===== config.mk =====
export PLATFORM = asap7
export DESIGN_NAME = ishift_arb
export DESIGN_NICKNAME = d
export VERILOG_FILES = /design/src/rtl/ishift_arb.sv
export SDC_FILE = /design/constraint.sdc
export NUM_CORES = 1
export LEC_CHECK = 0
export BUFFER_PORTS_ARGS = -buffer_cell BUFx2_ASAP7_75t_R
export CELL_PAD_IN_SITES_DETAIL_PLACEMENT = 1
export CELL_PAD_IN_SITES_GLOBAL_PLACEMENT = 1
export CORE_AREA = 1 1 10.1 12.5
export CORNER = WC
export CTS_CLUSTER_DIAMETER = 5
export CTS_CLUSTER_SIZE = 20
export DETAILED_ROUTE_END_ITERATION = 8
export DIE_AREA = 0 0 11.1 13.5
export PLACE_DENSITY = 0.77
export SETUP_SLACK_MARGIN = 5.0
export SYNTH_ARGS = -nofsm -noshare
export SYNTH_HDL_FRONTEND = slang
export SYNTH_SLANG_ARGS = --single-unit

===== constraint.sdc =====
# times in ps, capacitances in fF
create_clock -name clk -period 345 [get_ports clk]
set_input_delay 17.25 -clock clk [delete_from_list [all_inputs] [get_ports clk]]
set_output_delay 17.25 -clock clk [all_outputs]
set_load 10 [all_outputs]

===== src/rtl/ishift_arb.sv =====
// Round-robin two-port front end for the iterative shifter.
// Grants a requester, latches its operands, fires the shifter, and returns the result with a per-port done pulse.
`timescale 1ns/1ps
module ishift_arb #(
  parameter int WIDTH = 16
) (
  input  logic             clk,
  input  logic             arstn,
  input  logic             rq0_req,
  input  logic [1:0]       rq0_fmt,
  input  logic [5:0]       rq0_cnt,
  input  logic [WIDTH-1:0] rq0_a,
  input  logic             rq1_req,
  input  logic [1:0]       rq1_fmt,
  input  logic [5:0]       rq1_cnt,
  input  logic [WIDTH-1:0] rq1_a,
  output logic             rq0_done,
  output logic             rq1_done,
  output logic [WIDTH-1:0] y,
  output logic             arb_busy,
  output logic             sh_go,
  output logic [1:0]       sh_fmt,
  output logic [5:0]       sh_cnt,
  output logic [WIDTH-1:0] sh_a,
  input  logic             sh_busy,
  input  logic [WIDTH-1:0] sh_y
);

  typedef enum logic [1:0] {IDLE, ISSUE, WAIT, DONE} state_t;

  localparam logic [5:0] CNT_MAX = 6'(WIDTH);

  state_t           state_q, state_d;
  logic             last_q, last_d;
  logic             gnt_q, gnt_d;
  logic [1:0]       fmt_q, fmt_d;
  logic [5:0]       cnt_q, cnt_d;
  logic [WIDTH-1:0] a_q, a_d;
  logic [WIDTH-1:0] y_q, y_d;

  logic             sel;
  logic [5:0]       sel_cnt;

  // Both requesting: the port not served last wins; otherwise the lone requester.
  assign sel     = (rq0_req && rq1_req) ? ~last_q : rq1_req;
  assign sel_cnt = sel ? rq1_cnt : rq0_cnt;

  always_ff @(posedge clk or negedge arstn) begin
    if (!arstn) begin
      state_q <= IDLE;
      last_q  <= 1'b1;
      gnt_q   <= 1'b0;
      fmt_q   <= '0;
      cnt_q   <= '0;
      a_q     <= '0;
      y_q     <= '0;
    end else begin
      state_q <= state_d;
      last_q  <= last_d;
      gnt_q   <= gnt_d;
      fmt_q   <= fmt_d;
      cnt_q   <= cnt_d;
      a_q     <= a_d;
      y_q     <= y_d;
    end
  end

  always_comb begin
    state_d  = state_q;
    last_d   = last_q;
    gnt_d    = gnt_q;
    fmt_d    = fmt_q;
    cnt_d    = cnt_q;
    a_d      = a_q;
    y_d      = y_q;
    sh_go    = 1'b0;
    rq0_done = 1'b0;
    rq1_done = 1'b0;
    arb_busy = (state_q != IDLE);
    case (state_q)
      IDLE: begin
        if (rq0_req || rq1_req) begin
          gnt_d   = sel;
          fmt_d   = sel ? rq1_fmt : rq0_fmt;
          a_d     = sel ? rq1_a : rq0_a;
          // Counts at or beyond WIDTH all give the same result, so cap the cycle cost.
          cnt_d   = (sel_cnt > CNT_MAX) ? CNT_MAX : sel_cnt;
          state_d = ISSUE;
        end
      end
      ISSUE: begin
        sh_go   = 1'b1;
        state_d = WAIT;
      end
      WAIT: begin
        if (!sh_busy) begin
          y_d     = sh_y;
          state_d = DONE;
        end
      end
      DONE: begin
        rq0_done = ~gnt_q;
        rq1_done = gnt_q;
        last_d   = gnt_q;
        state_d  = IDLE;
      end
      default: state_d = IDLE;
    endcase
  end

  assign y      = y_q;
  assign sh_fmt = fmt_q;
  assign sh_cnt = cnt_q;
  assign sh_a   = a_q;

endmodule


==> results of run 1 <==
==> power by group through the flow <==
stage	clock [W]	sequential, W	combinational, W
3_3_place_gp	0	0.000243	0.000529
4_1_cts	0.0000881	0.000241	0.000556
5_1_grt	0.0000904	0.000245	0.000585
6_report	0.0000857	0.000240	0.000565
3_5_place_dp	0	0.000245	0.000533
2_1_floorplan	0	0.000242	0.000445
==> flip-flops by register name (all words and copies together), names as in the netlist <==
| name | cells |
|---|---|
| gnt_q | 1 |
| sh_a | 16 |
| sh_fmt | 2 |
| last_q | 1 |
| y | 16 |
| sh_cnt | 5 |
| state_q | 2 |
==> cells in the mapped netlist <==
cell,instances
AND2x4,1
OR2x2,1
TIELOx1,1
INVx1,43
OA211x2,23
INVx2,1
BUFx2,6
AO31x2,4
NAND2x1,18
TIEHIx1,1
OAI21x1,2
OAI22x1,1
BUFx3,5
AO21x1,31
AND3x1,2
XOR2x2,1
AO21x2,8
OA21x2,20
BUFx5,1
BUFx6f,5
NOR2x1,19
BUFx4f,1
OR3x1,1
AOI21x1,1
BUFx12f,2
DFFASRHQNx1,43
INVx3,1
AND2x2,6
==> logic make-up (layout without fill, tap and decap cells) <==
kind of cell,Yosys count,count (layout),share of synthesized area
buffers and inverters,65,239,0.125
and+or+nand+nor,48,48,0.122
DFF,43,43,0.468
AOI/OAI and AO/OA,90,90,0.278
xor gates and xnor gates,1,1,0.00460
other,2,44,0.00251
==> cell type report <==
cell class	count	area (sq um)
Clock buffer	8	1.12
Tie cell	44	1.92
Timing Repair Buffer	186	14.2
Sequential cell	43	16.3
Multi-Input combinational cell	139	14.3
Fill cell	781	50.5
Inverter	45	2.04
Tap cell	84	2.45
==> worst max-delay path, delay by kind of cell (launching register included) <==
kind / cells / cell delay [ps]
buffers and inverters: 3 / 97
AND/OR/NAND/NOR: 1 / 47
flip-flops: 1 / 99
==> per-stage QoR <==
| step | total power (W) | area, sq um | hold WS, ps |
|---|---|---|---|
| floorplan | 0.000687 | 36.7 | -25.6 |
| global placement | 0.000772 | 46.0 | 33.8 |
| detailed placement | 0.000777 | 46.0 | 34.9 |
| CTS | 0.000885 | 51.9 | 3.27 |
| global route | 0.000920 | 52.4 | 2.06 |
| finish | 0.000891 | 52.4 | 5.50 |
==> per-layer routing <==
layer	global-route usage	up-vias	routed length [microns]
M1	-	1186	-
M7	0	-	0
M5	0.0411	0	79
M3	0.167	172	478
M4	0.0226	76	61
M2	0.153	1606	325
M6	0	0	0
==> how the worst max path moves through the flow <==
stage / cells after the start / end / from
2_1_floorplan: 5 / sh_cnt[0] / state_q[1]
3_3_place_gp: 5 / sh_cnt[1] / state_q[1]
3_5_place_dp: 5 / sh_cnt[1] / state_q[1]
4_1_cts: 4 / rq1_done / state_q[0]
5_1_grt: 4 / rq1_done / state_q[0]
6_report: 4 / rq1_done / state_q[0]
==> what timing repair did <==
action | in CTS | in global routing
setup buffers | 2 | 3
setup endpoints to repair | 4 | 28
hold buffers | 57 | 0
pin swaps | 1 | 2
gates cloned | 0 | 0
hold endpoints to repair | 49 | 0
resized for setup | 17 | 9
==> metrics.txt, run 1 <==
top post-synthesis cells by area=DFFASRHQNx1 47%, AO21x1 7.8%, OA211x2 7.7%; Reg power frac=0.269; post-DP HPWL=690 microns; Skew-Pair Late Insertion Delay=83 ps; Boundary Pins=~110; routed via count=3040; area delta synth->final=50.4%; Final Non-Filler Cells=549; synth warn=1; final hold violations=0; Max Cap Viol=0; vias in the first global route=3183; sequential share of the synthesized area=0.468; core region area=103 sq um; Port Buffer Count=111; pwr/cell area=17000 nW/um^2; Die Y=13.5 microns; GR Util All Layers=0.0787; Hold WC Path Type=primary input to flop; static leakage=527 nW; final worst-path cycle share=0.993; DR vias/cell=5.54; Routed WL per cell=1.72 microns; NetSw=0.000434 W; r2r setup slk=between 8 and 9 ps; combinational share of power=0.634; sw frac=0.488; share of layout cells above drive strength 1=0.566; Yosys top cell by area=DFFASRHQNx1; RR Startpoint=state_q[1]; Cell Int Power=between 0.0004 and 0.0005 W; Critical Setup Path Class=flop to primary output; Crit path largest cell delay=99 ps; CP Cell Sequence=BUFx3 -> OR3x1 -> INVx1 -> BUFx6f; flops & latches, synth=43; Die ar.=150 sq um; largest net degree at the start of global routing=34; post-synth top area share=0.468; post-synthesis cell area=between 30 and 40 sq um; R2R Path End=sh_cnt[3]; CTS tree=built; most common cell after layout, fill and taps aside=BUFx2; post-synth cell types=28; CP Launch Type=flop; htree depth=2; max_slew headroom=0.704; Residual DRC=0; # setup viols final=0; grt ovf=0; CTS clock-pin slew for the worst setup and hold paths=39 ps; pre-CTS setup slack=around 10 ps; commonest non-fill, non-tap cells in the layout=174 x BUFx2, 43 x DFFASRHQNx1, 43 x TIEHIx1; worst slew pin tran=94.7 ps; Post-Route Skew=5.61 ps; final core utilization=0.509; Arr. time, crit path=325 ps; syn avg cell area=0.140 sq um; WP data required=328 ps; hold path endpoint=gnt_q; total iterations of the first detailed-routing run=2; Mapped Cells=around 250; clk sink count=43; Period minus WS final=343 ps; clock root buffer=BUFx4; first-pass GRT wire length=1490 microns; CP max FO=5; hold_sp=rq0_req; worst reg2reg path depth=6; count of nets after finishing=533; die width=11.1 microns; Clock power frac=0.096; status=completed; max frequency=around 2.9 GHz; unrepaired setup endpoints after global routing=yes; Num CTS Buffers=5; CP max-delay cell=DFFASRHQNx1; Initial Utilization=0.339; antenna fix cells=0; WHS Path Cells=3; placed cell count=479; Max Slew Vio Count=0; Final Wtd Congestion=0.538; ANT nets after route=0; setup tns final=0 ps; drt total wl=roughly 940 microns; row count=42; Worst VDD drop=0.00632 V; Critical Path End Type=primary output; worst setup margin=2.40 ps; DRT iter0 DRCs=66; clk buf depth=2
Power figures use the tool's default switching activity.
==> run 2: changes to the inputs <==
PLACE_DENSITY = 0.85   (was 0.77)
==> run 2 against run 1 <==
Effect of this change:
- the run now ends with setup timing unresolved
- maximum frequency fell by 1.2%
- sequential power about the same
- power shrank 0.59%
- clock skew down 0.57 ps
- setup slack got worse by 4.1 ps
- critical path depth up 2
- cell count decreased by 0.18%
- hold slack better by 4.8 ps
- sequential share of layout area increased by 0.052 points
- die area unchanged
- combinational power grew 1%
- critical path type is now flop to flop
- largest cell class unchanged
==> metrics.txt, run 2 (synthesis results as in run 1) <==
Cell Int Power=between 0.0004 and 0.0005 W; ANT nets after route=0; Final Wtd Congestion=0.527; DR vias/cell=5.65; DR WL M3=514 microns; worst slew pin tran=approximately 110 ps; Hold WC Path Type=primary input to flop; area delta synth->final=50.1%; Critical Path End Type=flop; worst reg2reg path depth=6; vias in the first global route=around 3200; antenna fix cells=0; die width=11.1 microns; Worst VDD drop=between 0.005 and 0.006 V; placed cell count=478; WHS=10.3 ps; Boundary Pins=113; NetSw=0.000438 W; Die Y=13.5 microns; drt total wl=983 microns; pwr/cell area=16900 nW/um^2; static leakage=524 nW; Routed WL per cell=approximately 1.8 microns; clk sink count=43; post-DP HPWL=697 microns; Fillers=792; most common cell after layout, fill and taps aside=BUFx2; Die ar.=between 100 and 150 sq um; share of layout cells above drive strength 1=0.567; clk buf depth=2; R2R Path End=y[15]; DRT iter0 DRCs=64; worst setup margin=-1.66 ps; CP Launch Type=flop; Port Buffer Count=111; status=finished, violations left; Reg power frac=0.273; total iterations of the first detailed-routing run=3; GR Util All Layers=0.0786; row count=42; Skew-Pair Late Insertion Delay=81 ps; WP data required=398 ps; clock root buffer=BUFx4; Final Non-Filler Cells=548; count of nets after finishing=roughly 530; WHS Path Cells=3; CP startpoint=state_q[0]; r2r setup slk=-2 ps; WL M4=75 microns; failing checks=setup timing; Max Slew Vio Count=0; combinational share of power=0.645; largest net degree at the start of global routing=34; Period minus WS final=347 ps; Post-Route Skew=between 5 and 6 ps; first-pass GRT wire length=1480 microns; CTS tree=built; CP max FO=33; hold_sp=rq0_req; Critical Setup Path Class=flop to flop; Initial Utilization=0.339; commonest non-fill, non-tap cells in the layout=172 x BUFx2, 43 x DFFASRHQNx1, 43 x TIEHIx1; final worst-path cycle share=1.00; core region area=103 sq um; # setup viols final=2; unrepaired setup endpoints after global routing=yes; htree depth=2; hold path endpoint=sh_cnt[4]; max frequency=about 2.9 GHz; CTS clock-pin slew for the worst setup and hold paths=36 ps; grt ovf=0; max_slew headroom=0.659; Residual DRC=0; final hold violations=0; Arr. time, crit path=around 400 ps; M2 wire length=~320 microns; routed via count=slightly above 3000; Clock power frac=0.082; Max Cap Viol=0; RR Startpoint=state_q[0]; sw frac=0.495; Num CTS Buffers=5
run 2: layout make-up:
class / count / area (sq um) / area share
inverter: 45 / 2.03 / 0.0387
tap: 84 / 2.45 / 0.0468
timing repair buffer: 186 / 14.4 / 0.275
sequential: 43 / 16.3 / 0.312
multi-input combinational: 139 / 14.3 / 0.274
tie: 44 / 1.92 / 0.0368
clock buffer: 7 / 0.889 / 0.0170
run 2: metrics by stage:
stage           util  area [sq um]  worst slack (ps)  power (W)  TNS, ps
2_1_floorplan      -          36.7              18.0   0.000687        0
3_3_place_gp   0.447          45.9              26.3   0.000771        0
3_5_place_dp   0.447          45.9              13.9   0.000777        0
4_1_cts        0.500          51.4             -1.85   0.000870    -9.83
5_1_grt        0.509          52.3             -12.2   0.000914     -259
6_report       0.509          52.3             -1.66   0.000886    -2.63
run 2: how the worst max path moves through the flow:
stage	endpoint	cells past startpoint
after global placement	sh_a[8]	5
after CTS	rq0_done	4
final	y[15]	6
after detailed placement	sh_a[5]	5
after floorplan	sh_cnt[0]	5
after global routing	sh_a[4]	6
run 2: power by group through the flow:
stage / Clock (W) / Combinational [W] / Sequential, W
after CTS: 0.0000745 / 0.000554 / 0.000241
after global placement: 0 / 0.000527 / 0.000244
final: 0.0000728 / 0.000571 / 0.000242
after floorplan: 0 / 0.000445 / 0.000242
after detailed placement: 0 / 0.000533 / 0.000245
after global routing: 0.0000769 / 0.000590 / 0.000246
run 2: timing repair:
| action | in CTS | in global routing |
|---|---|---|
| cloned | 0 | 2 |
| hold buffers | 56 | 1 |
| pin swaps | 1 | 1 |
| resized for setup | 13 | 13 |
| setup endpoints to repair | 4 | 39 |
| endpoints found under the hold margin | 49 | 1 |
| setup buffers | 3 | 1 |
run 2: critical path: stages, from the launching register on:
cell and delay (ps):
DFFASRHQNx1 105, BUFx3 43, BUFx2 35, AND3x1 28, BUFx10 47, NOR2x1 22
AO21x2 28
run 2: routing by layer:
| layer | track usage | vias to the layer above | share of wire |
|---|---|---|---|
| M5 | 0.0369 | 0 | 0.077 |
| M3 | 0.177 | 197 | 0.52 |
| M6 | 0 | 0 | 0 |
| M2 | 0.146 | 1630 | 0.32 |
| M7 | 0 | - | 0 |
| M4 | 0.0215 | 85 | 0.076 |
| M1 | - | 1185 | - |
==> run 3: changes to the inputs <==
SKIP_CTS_REPAIR_TIMING = 1   (was not set)
==> run 3 against run 2 <==
Effect of this change:
- the flow still finishes with violations (setup timing)
- flip-flop and latch count stayed put
- power up 0.20%
- non-clock buffer count rose by 1
- via count increased by 0.19%
- first-iteration DRC count up 7.8%
- utilization is 0.071 points higher
- cell count up 0.18%
- sequential share of layout area is essentially flat
- critical endpoint is now rq1_done
==> metrics.txt, run 3 (synthesis results as in run 1) <==
status=finished, violations left; failing checks=setup timing; final hold violations=0; worst slew pin tran=111 ps; final core utilization=0.509; pwr/cell area=~17000 nW/um^2; Cell Int Power=~0.00045 W; Arr. time, crit path=332 ps; Num CTS Buffers=5; count of nets after finishing=534; total iterations of the first detailed-routing run=2; routed via count=between 3000 and 4000; WP buf/inv=3; pre-CTS setup slack=13.9 ps; CP Launch Type=flop; Routed WL per cell=~1.8 microns; largest net degree at the start of global routing=34; Crit path largest cell delay=107 ps; CP max-delay cell=DFFASRHQNx1; Post-Route Skew=about 5.5 ps; Final Power=approximately 0.00089 W; row count=42; ANT nets after route=0; grt ovf=0; most common cell after layout, fill and taps aside=BUFx2; M2 wire length=between 300 and 400 microns; unrepaired setup endpoints after global routing=yes; clock root buffer=BUFx4; Skew-Pair Late Insertion Delay=81 ps; Worst VDD drop=0.00551 V; static leakage=~530 nW; share of layout cells above drive strength 1=0.563; DRT iter0 DRCs=between 60 and 70; CP Cell Sequence=BUFx3 -> OR3x1 -> INVx1 -> BUFx6f; Final Non-Filler Cells=549; Port Buffer Count=approximately 110; post-DP HPWL=about 700 microns; Initial Utilization=0.339; antenna fix cells=0; Final Wtd Congestion=around 0.53; Max Slew Vio Count=0; sw frac=0.493; Hold WC Path Type=primary input to flop; WL M4=77 microns; CTS clock-pin slew for the worst setup and hold paths=35 ps; drt total wl=994 microns; commonest non-fill, non-tap cells in the layout=171 x BUFx2, 43 x DFFASRHQNx1, 43 x TIEHIx1; Max Cap Viol=0; placed cell count=around 480; Die ar.=150 sq um; Reg power frac=0.272; Clock power frac=0.081; clk buf depth=2; Placement Cell Area=45.9 sq um; Critical Path End Type=primary output; Crit path max-delay family=flip-flops; WP data required=328 ps; first-pass GRT wire length=between 1000 and 1500 microns; NetSw=~0.00044 W; Max Used Layer=M5; Period minus WS final=349 ps; htree depth=2; core region area=103 sq um; # setup viols final=1; Critical Setup Path Class=flop to primary output; post-route cell area=52.4 sq um; Residual DRC=0; final worst-path cycle share=1.01; clk sink count=43; combinational share of power=0.647; vias in the first global route=2829; DR WL M3=524 microns; max_slew headroom=0.653; Die Y=13.5 microns; area delta synth->final=50.3%; CTS tree=built; die width=between 10 and 15 microns; Boundary Pins=113; max frequency=2.87 GHz; DR vias/cell=5.65; GR Util All Layers=0.0707; CP max FO=3; worst setup margin=-3.83 ps
## run 3: cell count changes in the layout (fill, tap and decap cells not counted)
cell / previous run / this run
AND2x2: 6 / 4
BUFx2: 172 / 171
BUFx3: 6 / 8
AND2x4: 1 / 3
BUFx4f: 2 / 3
NAND2x2: 2 / 0
BUFx6f: 3 / 2
NAND2x1: 16 / 18
## run 3: cell type report
type                       instances  area [sq um]
tie                               44          1.92
sequential                        43          16.3
clock buffer                       7         0.889
tap                               84          2.45
multi-input combinational        139          14.3
timing repair buffer             187          14.5
fill                             778          50.5
inverter                          45          2.03
## run 3: worst reg2reg max path: cells and delay by family, from the launching register on
kind	cells	stage delay, ps
flops	1	95
simple gates	2	49
compound gates	2	77
buf+inv	2	93
## run 3: routing by layer
metal | track usage | vias up
M5 | 0.0405 | 0
M6 | 0 | 0
M1 | - | 1187
M2 | 0.136 | 1650
M4 | 0.0232 | 83
M7 | 0 | -
M3 | 0.147 | 183
## run 3: power by group through the flow
| stage | logic, W | clock network (W) | registers [W] |
|---|---|---|---|
| finish | 0.000574 | 0.0000722 | 0.000241 |
| global route | 0.000594 | 0.0000771 | 0.000245 |
| CTS | 0.000534 | 0.0000745 | 0.000242 |
| detailed placement | 0.000533 | 0 | 0.000245 |
| global placement | 0.000527 | 0 | 0.000244 |
| floorplan | 0.000445 | 0 | 0.000242 |
## run 3: worst paths after layout
path / end / slack (ps) / from / cells after the start
max in group asynchronous: last_q / 267 / arstn / 4
max: rq1_done / -4 / state_q[1] / 4
min in group asynchronous: state_q[0] / 14 / arstn / 4
max reg2reg: sh_a[12] / 2 / state_q[0] / 6
min: sh_cnt[4] / 11 / rq0_req / 3
min reg2reg: gnt_q / 96 / gnt_q / 1
## run 3: metrics by stage
step | TNS [ps] | hold slack [ps]
floorplan | 0 | -25.6
global placement | 0 | 34.2
detailed placement | 0 | 35.4
CTS | -98.3 | -62.2
global route | -160 | 10.8
finish | -3.83 | 10.9
